`config.mk`:
```
export PLATFORM = ihp-sg13g2
export DESIGN_NAME = comp_seq
export DESIGN_NICKNAME = d
export VERILOG_FILES = /design/src/rtl/comp_seq.sv
export SDC_FILE = /design/constraint.sdc
export NUM_CORES = 1
export LEC_CHECK = 0
export ABC_AREA = 0
export BUFFER_PORTS_ARGS = -buffer_cell sg13g2_buf_4
export CAP_MARGIN = 0
export CORE_AREA = 18 18 83 86
export CTS_BUF_LIST = sg13g2_buf_4 sg13g2_buf_8
export DETAILED_ROUTE_END_ITERATION = 8
export DIE_AREA = 0 0 101 104
export PLACE_DENSITY = 0.81
export SYNTH_ARGS = -nofsm -noshare
export SYNTH_HDL_FRONTEND = slang
export SYNTH_SLANG_ARGS = --single-unit
```
`constraint.sdc`:
```
create_clock -name clk -period 1.22 [get_ports clk]
set_input_delay 0.244 -clock clk [delete_from_list [all_inputs] [get_ports clk]]
set_output_delay 0.244 -clock clk [all_outputs]
set_load 0.01 [all_outputs]
```
`src/rtl/comp_seq.sv`:
```
// Digit-serial unsigned magnitude comparator: compares A and B one D-bit digit
// per clock from MSB to LSB. Optional macro COMP_SEQ_EARLY_EXIT_EN ends the scan at the first differing digit.
module comp_seq #(
    parameter int W = 8,
    parameter int D = 2
) (
    input  logic         clk,
    input  logic         rst,
    input  logic         start,
    input  logic [W-1:0] a,
    input  logic [W-1:0] b,
    output logic         busy,
    output logic         done,
    output logic         aeb,
    output logic         agb,
    output logic         alb
);

    localparam int N  = W / D;
    localparam int IW = (N > 1) ? $clog2(N) : 1;

    localparam logic [1:0] REL_EQ = 2'd0;
    localparam logic [1:0] REL_GT = 2'd1;
    localparam logic [1:0] REL_LT = 2'd2;

    typedef enum logic [1:0] {
        S_IDLE = 2'd0,
        S_RUN  = 2'd1,
        S_DONE = 2'd2
    } state_t;

    state_t        state_r, state_next_s;
    logic [IW-1:0] idx_r, idx_next_s;
    logic [1:0]    rel_r, rel_next_s;
    logic [W-1:0]  a_r, a_next_s;
    logic [W-1:0]  b_r, b_next_s;
    logic [D-1:0]  a_dig_s, b_dig_s;
    logic          exit_s;
    logic          busy_r, done_r, aeb_r, agb_r, alb_r;

    function automatic logic [1:0] digit_rel(input logic [D-1:0] x, input logic [D-1:0] y);
        if (x > y) begin
            digit_rel = REL_GT;
        end else if (x < y) begin
            digit_rel = REL_LT;
        end else begin
            digit_rel = REL_EQ;
        end
    endfunction

    // Next-state, operand capture and running-relation update
    always_comb begin
        state_next_s = state_r;
        idx_next_s   = idx_r;
        rel_next_s   = rel_r;
        a_next_s     = a_r;
        b_next_s     = b_r;
        a_dig_s      = a_r[int'(idx_r)*D +: D];
        b_dig_s      = b_r[int'(idx_r)*D +: D];
        exit_s       = 1'b0;
        case (state_r)
            S_IDLE, S_DONE: begin
                if (start) begin
                    a_next_s     = a;
                    b_next_s     = b;
                    idx_next_s   = IW'(N - 1);
                    rel_next_s   = REL_EQ;
                    state_next_s = S_RUN;
                end else begin
                    state_next_s = S_IDLE;
                end
            end
            S_RUN: begin
                // A decided relation is sticky; only an equal prefix looks at the digit.
                if (rel_r == REL_EQ) begin
                    rel_next_s = digit_rel(a_dig_s, b_dig_s);
                end else begin
                    rel_next_s = rel_r;
                end
                idx_next_s = idx_r - IW'(1);
`ifdef COMP_SEQ_EARLY_EXIT_EN
                exit_s = (idx_r == IW'(0)) || (rel_next_s != REL_EQ);
`else
                exit_s = (idx_r == IW'(0));
`endif
                if (exit_s) begin
                    state_next_s = S_DONE;
                end else begin
                    state_next_s = S_RUN;
                end
            end
            default: begin
                state_next_s = S_IDLE;
            end
        endcase
    end

    // State, datapath and registered status/result outputs
    always_ff @(posedge clk) begin
        if (rst) begin
            state_r <= S_IDLE;
            idx_r   <= '0;
            rel_r   <= REL_EQ;
            a_r     <= '0;
            b_r     <= '0;
            busy_r  <= 1'b0;
            done_r  <= 1'b0;
            aeb_r   <= 1'b0;
            agb_r   <= 1'b0;
            alb_r   <= 1'b0;
        end else begin
            state_r <= state_next_s;
            idx_r   <= idx_next_s;
            rel_r   <= rel_next_s;
            a_r     <= a_next_s;
            b_r     <= b_next_s;
            busy_r  <= (state_next_s == S_RUN);
            done_r  <= (state_next_s == S_DONE);
            if ((state_r == S_RUN) && (state_next_s == S_DONE)) begin
                aeb_r <= (rel_next_s == REL_EQ);
                agb_r <= (rel_next_s == REL_GT);
                alb_r <= (rel_next_s == REL_LT);
            end else begin
                aeb_r <= aeb_r;
                agb_r <= agb_r;
                alb_r <= alb_r;
            end
        end
    end

    assign busy = busy_r;
    assign done = done_r;
    assign aeb  = aeb_r;
    assign agb  = agb_r;
    assign alb  = alb_r;

endmodule

```
==> out/qor.yml, run 1 <==
sta:
  drv_fanout: 0
  rsz0062_at_grt: "true"
  postLayoutSetupSlackWorst_ps: 74.9
  fin_crit_sh_pct: 93.9
  slew_headroom_pct: 86.3
  setup_viol: 0
  slew_violations: 0
  fin_skew_ps: 2.44
  worstMarginPinSlew_ps: 344
  fin_crit_ps: 1150
  max_freq_ghz: 0.873
  hold_viol: 0
global_routing:
  grt_max_degree: 9
  first_global_vias: 1056
  overflow: 0
  grt_pass1_wl_um: 6200
  grt_use_total_pct: 5.43
  antenna_found_initial: 0
cts:
  clkSinkCount: 25
  clk_latency_ps: 190
  clk_pin_slew_ps: 50
  cts_root_buf: "buf_4"
  cts-resized-gates: 0
  htreeDepth: 2
  cts_buffer_depth: 2
  numCtsBuffers: 5
  cts_setup_buffers: 0
  cts_tree: "built"
  cts_hold_buffers: 0
yosys:
  netlist_area_mm2: 0.00228
  ys_seq_area_share_pct: 53.6
  ys_types: 22
  synthCells: 129
  synthFlopType: "dfrbpq_1"
  synth_seq_cells: 25
  synth_area_per_cell_um2: 17.7
  ys_warn_count: 1
placed_design:
  numPortBuffers: 23
  pre_cts_ws_ps: 45.7
  dp_hpwl_um: 3030
  place_congestion: 0.494
min_path:
  min_path_type: "in2reg"
layout:
  diodes: 0
  drive_gt1_share_pct: 17.1
  fin_util_pct: 69.4
  area_growth_pct: 25.6
  nFillCells: 199
  layout.nets: 205
detailed_routing:
  first_pass_iters: 4
  vias_per_cell: 5.35
  detail_route.iter0.violations: 58
  routed_wl_um: 3710
  wl_per_cell_um: 19.9
  ant_nets: 0
  routed-wl-metal4_um: 81
  num_vias: 1001
  metal2_length_um: 2050
  drc: 0
  wl_metal3_um: 1580
power_and_ir_drop:
  p_per_area_mw_per_mm2: 608
  peakVddDrop_mv: 4.21
  power.total_w: 0.00174
  p_leak_nw: 94.1
floorplanning:
  die-area_mm2: 0.0105
  rows: 17
  start_util_pct: 55.3
  ios: 24
  die_x_um: 101
  core_area_mm2: 0.00413
  die_h_um: 104
  n_tap_cell: 0
run_status:
  status: "completed"
flow_run:
  max_cap_violations: 0
setup_path:
  worst-path-max-fanout: 5
  critPathSlowestCell: "mux4_1"
  cpPeakStageDelay_ps: 260
  critical_path_required_ps: 1300
  arrival_ps: 1220
  end_kind: "flip-flop"
  cp_cell_sequence: "mux4_1, nand2b_1, a21o_1, a221oi_1, a21o_1"
  crit_type: "reg2reg"
  start_kind: "flip-flop"
  cp_common_cell: "a21o_1"
-- critical path, delay by kind of cell (launching register included) --
family / cells / cell delay [ps]
compound gates: 3 / 420
flops: 1 / 240
mux: 1 / 260
simple gates: 1 / 100
-- through the flow --
| step | std cells | instance area (um2) | TNS [ps] | hold slack, ps |
|---|---|---|---|---|
| finish | 187 | 2870 | 0 | 198 |
| global route | 187 | 2870 | -8.57 | 190 |
| CTS | 187 | 2860 | 0 | 193 |
| detailed placement | 179 | 2780 | 0 | 290 |
| global placement | 179 | 2780 | 0 | 289 |
| floorplan | 153 | 2460 | 0 | 277 |
-- routing by layer --
| layer | part of all wire (%) | global-route usage (%) |
|---|---|---|
| Metal3 | 43 | 8.04 |
| Metal2 | 55 | 14.7 |
| Metal5 | 0 | 0 |
| Metal4 | 2.2 | 0 |
-- worst paths after layout --
kind / to / depth (start not counted) / slack (ps) / from
worst max-delay path: agb / 5 / 70 / idx_r[1]
worst min-delay path: busy / 2 / 200 / rst
worst max register to register: agb / 5 / 70 / idx_r[1]
worst min register to register: alb / 2 / 300 / alb
-- Yosys cell counts (2+ instances only) --
| library cell | count | area share [%] |
|---|---|---|
| nor3_1 | 2 | 0.79 |
| and2_1 | 3 | 1.2 |
| o21ai_1 | 5 | 2.0 |
| nand2_1 | 33 | 10 |
| a221oi_1 | 2 | 1.3 |
| or2_1 | 2 | 0.79 |
| a21oi_1 | 20 | 7.9 |
| mux4_1 | 4 | 6.7 |
| nor2_1 | 6 | 1.9 |
| a21o_1 | 3 | 1.7 |
| buf_1 | 6 | 1.9 |
| nor2b_1 | 7 | 2.8 |
| nand2b_1 | 3 | 1.2 |
| dfrbpq_1 | 25 | 54 |
-- placed cells by master, fill, tap and decap left out, drive strengths merged --
master and count:
or3 1, tiehi 25, o21ai 5, nand2b 4, nor2b 7, a21oi 20, a21o 3, a22oi 1
buf 39, a221oi 2, dfrbpq 25, nor2 6, nand2 33, inv 4, mux4 4, and2 3
nand3b 1, nor3 2, or2 2
-- area by class of cell --
cell class	count	area, um2	share of cell area, %
clock buffers	5	72.6	2.53
clock inverters	3	16.3	0.569
repair buffers	34	430	15.0
inverters	1	5.44	0.190
flip-flops and latches	25	1230	42.8
multi-input cells	94	934	32.6
tie cells	25	181	6.33
-- registers in the layout, indices dropped and copies added, names as in the netlist --
register  count
a_r           8
aeb           1
agb           1
alb           1
b_r           8
busy          1
done          1
idx_r         2
rel_r         2
-- logic make-up after synthesis --
kind of cell	Yosys count	synth area share (%)
mux	4	6.67
buf+inv	9	5.16
compound gates	31	13.3
flops	25	53.6
simple gates	59	20.9
other cells	1	0.318
-- report_power, final --
| part | internal (W) | total [W] | switching (W) |
|---|---|---|---|
| logic | 0.000120 | 0.000214 | 0.0000934 |
| clock network | 0.000159 | 0.000333 | 0.000174 |
| registers | 0.00117 | 0.00120 | 0.0000282 |
Note: power is estimated with default switching activity, not from simulation.
==> inputs of run 2 (changes only) <==
==> config.mk (replaced) <==
export PLATFORM = ihp-sg13g2
export DESIGN_NAME = comp_seq
export DESIGN_NICKNAME = d
export VERILOG_FILES = /design/src/rtl/comp_seq.sv
export SDC_FILE = /design/constraint.sdc
export NUM_CORES = 1
export LEC_CHECK = 0
export ABC_AREA = 1
export BUFFER_PORTS_ARGS = -buffer_cell sg13g2_buf_4
export CAP_MARGIN = 0
export CORE_AREA = 18 18 86 89
export CTS_BUF_LIST = sg13g2_buf_4 sg13g2_buf_8
export DETAILED_ROUTE_END_ITERATION = 8
export DIE_AREA = 0 0 104 107
export PLACE_DENSITY = 0.8
export SYNTH_ARGS = -nofsm -noshare
export SYNTH_HDL_FRONTEND = slang
export SYNTH_SLANG_ARGS = --single-unit
==> run 2 against run 1 <==
  * Clock skew about the same
  * Flip-flop and latch count did not move
  * First-iteration DRC count up 45%
  * Utilization shrank 0.37 points
  * Non-clock buffer count rose by 3
  * Clock power hardly changed
  * Combinational power rose by 53%
  * Cell area is 11% higher
  * Area after synthesis grew 10%
  * Worst setup slack worse by 16 ps
  * Global-route usage is 0.53 points higher
  * Sequential share of layout area is 4.2 points lower
  * Critical path type unchanged
  * Largest cell class unchanged
  * Largest power group unchanged
==> out/qor.yml, run 2 <==
yosys:
  netlist_area_mm2: 0.00252
  ys_seq_area_share_pct: 48.5
  synth_top_area_share_pct: 48.5
  synthFlopType: "dfrbpq_1"
  ys_warn_count: 1
  yosysMostFrequentCell: "nand2_1"
  synth_commonest_cells: "nand2_1, dfrbpq_1, inv_1"
  synth_seq_cells: 25
  yosys.area.top_type: "dfrbpq_1"
  synthTopCellsByArea: "dfrbpq_1, a21oi_1, nand2_1, o21ai_1, nand2_2"
  ys_types: 19
  synthCells: 175
  synth_area_per_cell_um2: 14.4
sta:
  drv_fanout: 0
  slew_violations: 0
  rsz0062_at_grt: "true"
  fin_crit_ps: 1160
  hold_viol: 0
  fin_crit_sh_pct: 95.2
  slew_headroom_pct: 91.9
  fin_skew_ps: 2.40
  setup_viol: 0
  max_freq_ghz: 0.861
  setup-tns-final_ps: 0
  worstMarginPinSlew_ps: 204
power_and_ir_drop:
  netSwitchingFraction_pct: 20.6
  p_per_area_mw_per_mm2: 592
  peakVddDrop_mv: 5.38
  p_leak_nw: 107
  p_int_w: 0.00149
  p_seq_share_pct: 64.8
  comb_power_share_pct: 17.4
  switching_power_w: 0.000388
  p_clk_share_pct: 17.8
layout:
  drive_gt1_share_pct: 24.9
  layout.nets: 255
  reg_top3: "a_r x8, b_r x8"
  final_cell_mix: "inv_1, buf_4, nand2_1, tiehi"
  area_growth_pct: 26.0
  fin_cells: 237
  diodes: 0
  nFillCells: 239
cts:
  cts_tree: "built"
  cts_hold_buffers: 0
  cts_root_buf: "buf_4"
  clkSinkCount: 25
  numCtsBuffers: 5
  clk_pin_slew_ps: 50
  clk_latency_ps: 190
  cts_buffer_depth: 2
  htreeDepth: 2
detailed_routing:
  wl_metal3_um: 1730
  detail_route.iter0.violations: 84
  num_vias: 1177
  routed-wl-metal4_um: 107
  first_pass_iters: 4
  wl_per_cell_um: 18.3
  ant_nets: 0
  routed_wl_um: 4330
  drc: 0
  vias_per_cell: 4.97
  metal2_length_um: 2500
floorplanning:
  start_util_pct: 54.8
  die_h_um: 107
  n_tap_cell: 0
  rows: 18
  ios: 24
  die_x_um: 104
  core_area_mm2: 0.00460
  die-area_mm2: 0.0111
placed_design:
  place_congestion: 0.480
  numPortBuffers: 23
  dp_hpwl_um: 3600
  post-place-cells: 228
setup_path:
  start_kind: "flip-flop"
  arrival_ps: 1230
  worst-path-max-fanout: 7
  end_kind: "flip-flop"
  critical_path_required_ps: 1280
  crit_type: "reg2reg"
global_routing:
  grt_max_degree: 9
  grt_use_total_pct: 5.96
  grt_pass1_wl_um: 7140
  overflow: 0
  antenna_found_initial: 0
  first_global_vias: 1205
min_path:
  min_path_type: "in2reg"
run_status:
  status: "completed"
flow_run:
  max_cap_violations: 0
-- run 2: final cells by class --
type / instances / area [um2] / share of cell area, %
Clock buffer: 5 / 72.6 / 2.28
Inverter: 27 / 158 / 4.97
Timing Repair Buffer: 37 / 468 / 14.7
Sequential cell: 25 / 1230 / 38.6
Tie cell: 25 / 181 / 5.71
Clock inverter: 3 / 16.3 / 0.514
Multi-Input combinational cell: 115 / 1050 / 33.2
-- run 2: power by group through the flow --
| stage | registers, W | logic (W) | clock network (W) |
|---|---|---|---|
| finish | 0.00122 | 0.000327 | 0.000336 |
| detailed placement | 0.00123 | 0.000311 | 0 |
| floorplan | 0.00122 | 0.000229 | 0 |
| global route | 0.00122 | 0.000363 | 0.000390 |
| CTS | 0.00122 | 0.000312 | 0.000349 |
| global placement | 0.00123 | 0.000298 | 0 |
-- run 2: what timing repair did --
item	4_1_cts	5_1_grt
setup endpoints to repair	0	3
setup buffers	0	1
hold endpoints to repair	0	0
gates resized for setup	0	6
-- run 2: metal layers --
| metal | GRT usage, % | part of all wire, % |
|---|---|---|
| Metal2 | 16.8 | 58 |
| Metal3 | 8.37 | 40 |
| Metal4 | 0 | 2.5 |
| Metal5 | 0 | 0 |
-- run 2: worst paths after layout --
check / startpoint / to / slack [ps] / cells past startpoint
max: idx_r[0] / alb / 60 / 11
max reg2reg: idx_r[0] / alb / 60 / 11
min reg2reg: a_r[0] / a_r[0] / 300 / 2
min: a[5] / a_r[5] / 250 / 3
-- run 2: metrics by stage --
stage               hold WS, ps  total power, W  area (um2)  utilization, %  setup WS, ps
floorplan                   266         0.00145        2700               -           185
global placement            279         0.00153        3050            66.2          70.0
detailed placement          282         0.00154        3050            66.2          22.5
CTS                         243         0.00188        3140            68.2         0.224
global route                236         0.00198        3180            69.0         -37.9
finish                      251         0.00188        3180            69.0          58.4
-- run 2: worst max-delay path, cell delays in order (launching register included) --
cell	delay, ps
dfrbpq_2	230
buf_8	100
nand2_2	60
nand2_2	40
nor2b_2	30
nor2_2	60
nand2_1	70
nand2_2	60
a21oi_1	80
a21oi_2	110
nand3_1	100
a21oi_1	100
-- run 2: cells by family after synthesis --
group                  count (synthesis)  share of synthesized area (%)
buffers and inverters                 34                           9.56
other                                  1                          0.288
AOI/OAI and AO/OA                     44                           16.5
DFF                                   25                           48.5
and+or+nand+nor                       71                           25.2
==> inputs of run 3 (changes only) <==
--- a/config.mk
+++ b/config.mk
@@ -8,11 +8,10 @@
 export ABC_AREA = 1
 export BUFFER_PORTS_ARGS = -buffer_cell sg13g2_buf_4
 export CAP_MARGIN = 0
-export CORE_AREA = 18 18 86 89
+export CORE_AREA = 18 18 122 99
 export CTS_BUF_LIST = sg13g2_buf_4 sg13g2_buf_8
 export DETAILED_ROUTE_END_ITERATION = 8
-export DIE_AREA = 0 0 104 107
-export PLACE_DENSITY = 0.8
+export DIE_AREA = 0 0 140 117
 export SYNTH_ARGS = -nofsm -noshare
 export SYNTH_HDL_FRONTEND = slang
 export SYNTH_SLANG_ARGS = --single-unit
==> run 3 against run 2 <==
  * Flip-flop and latch count is the same
  * Cell area grew 0.91%
  * Worst setup slack worse by 43 ps
  * Clock-buffer cell count is the same
  * First-iteration DRC count decreased by 31%
  * Power increased by 1.0%
  * Register-to-register slack lost 40 ps
  * Sequential share of layout area is 0.35 points lower
  * Sequential power hardly changed
  * Critical path depth increased by 1
  * Combinational power is 4% higher
  * Clock power grew 2%
  * Largest power group unchanged
==> out/qor.yml, run 3 (synthesis results as in run 2) <==
detailed_routing:
  num_vias: 1195
  drc: 0
  routed_wl_um: 4510
  first_pass_iters: 4
  wl_metal3_um: 2210
  detail_route.iter0.violations: 58
  routed-wl-metal4_um: 33
  metal2_length_um: 2270
  ant_nets: 0
  wl_per_cell_um: 19.0
  vias_per_cell: 5.04
sta:
  fin_crit_sh_pct: 98.8
  worstMarginPinSlew_ps: 212
  slew_headroom_pct: 91.5
  fin_worst_hold_slack_ps: 251
  max_freq_ghz: 0.830
  setup_viol: 0
  drv_fanout: 0
  fin_crit_ps: 1200
  rsz0062_at_grt: "true"
  hold_viol: 0
  setup-tns-final_ps: 0
  fin_skew_ps: 2.71
  slew_violations: 0
cts:
  cts_buffer_depth: 2
  clk_pin_slew_ps: 50
  cts_tree: "built"
  clkSinkCount: 25
  htreeDepth: 2
  cts_hold_buffers: 0
  cts_root_buf: "buf_4"
  clk_latency_ps: 190
  numCtsBuffers: 5
global_routing:
  first_global_vias: 1299
  overflow: 0
  grt_max_degree: 9
  grt_pass1_wl_um: 7520
  grt_use_total_pct: 4.06
  antenna_found_initial: 0
setup_path:
  end_kind: "flip-flop"
  reg2reg_to: "aeb"
  startpoint: "idx_r[0]"
  reg2reg_slack_ps: 20
  r2r-start: "idx_r[0]"
  crit_type: "reg2reg"
  critical_path_required_ps: 1290
  start_kind: "flip-flop"
  worst-path-max-fanout: 8
  crit_path_end: "aeb"
  reg2regPathDepth: 12
  arrival_ps: 1270
min_path:
  min_path_type: "in2reg"
floorplanning:
  die_h_um: 117
  ios: 24
  rows: 21
  die-area_mm2: 0.0164
  start_util_pct: 30.7
  core_area_mm2: 0.00823
  n_tap_cell: 0
  die_x_um: 140
power_and_ir_drop:
  comb_power_share_pct: 17.8
  peakVddDrop_mv: 9.18
  p_per_area_mw_per_mm2: 593
  p_leak_nw: 328
  p_clk_share_pct: 18.0
  netSwitchingFraction_pct: 21.1
  p_seq_share_pct: 64.2
  p_int_w: 0.00150
  switching_power_w: 0.000401
layout:
  reg_top3: "a_r x8, b_r x8"
  drive_gt1_share_pct: 28.7
  fin_util_pct: 39.0
  final_cell_mix: "buf_4, inv_1, tiehi, a21oi_1, dfrbpq_1"
  diodes: 0
  stdcell_area_mm2: 0.00321
  layout.nets: 255
  area_growth_pct: 27.1
  final_common_cell: "buf_4"
run_status:
  status: "completed"
placed_design:
  place_congestion: 0.470
  dp_hpwl_um: 3560
  post_dp_cell_area_mm2: 0.00304
  numPortBuffers: 23
flow_run:
  max_cap_violations: 0
==> run 3: through the flow <==
stage | power [W] | setup WS [ps] | instances
2_1_floorplan | 0.00145 | 185 | 199
3_3_place_gp | 0.00153 | 42.5 | 227
3_5_place_dp | 0.00154 | -36.3 | 227
4_1_cts | 0.00189 | 8.26 | 235
5_1_grt | 0.00200 | -84.6 | 237
6_report | 0.00190 | 15.1 | 237
==> run 3: what timing repair did <==
| item | 4_1_cts | 5_1_grt |
|---|---|---|
| pin swaps | 0 | 8 |
| setup buffers | 0 | 2 |
| gates resized for setup | 4 | 11 |
| endpoints found under the setup margin | 3 | 3 |
==> run 3: worst max-delay path, cell delays in order, from the launching register on <==
cell and delay, ps:
dfrbpq_2 220, inv_4 60, buf_8 80, nand2_2 30
nor2b_2 120, nor2_2 50, nand2_2 30, nand2_2 70
nor2_2 70, nor2b_2 40, a21oi_2 110, nand3_1 100
a21oi_1 90
==> run 3: final cells by class <==
class                   count  area, um2
fillers                   532       5020
repair buffers             37        470
clock inverters             3       16.3
clock buffers               5       72.6
flip-flops and latches     25       1230
tie cells                  25        181
multi-input cells         115       1080
inverters                  27        160
==> run 3: how the worst min path moves through the flow <==
| stage | start | slack [ps] | end | cells past startpoint |
|---|---|---|---|---|
| 6_report | a[1] | 250 | a_r[1] | 3 |
| 5_1_grt | b[6] | 240 | b_r[6] | 3 |
| 4_1_cts | a[1] | 240 | a_r[1] | 3 |
| 3_5_place_dp | a_r[1] | 280 | a_r[1] | 2 |
| 3_3_place_gp | a_r[4] | 280 | a_r[4] | 2 |
| 2_1_floorplan | a_r[0] | 270 | a_r[0] | 2 |
==> run 3: power groups by stage <==
stage                     logic (W)  clock network [W]  registers, W
after floorplan            0.000229                  0       0.00122
after global placement     0.000304                  0       0.00123
after detailed placement   0.000308                  0       0.00123
after CTS                  0.000316           0.000359       0.00122
after global routing       0.000381           0.000399       0.00122
final                      0.000339           0.000343       0.00122
==> run 3: routing by layer <==
layer   share of wire, %  track usage [%]
Metal3                49             7.15
Metal2                50             9.33
Metal5                 0                0
Metal4              0.73                0
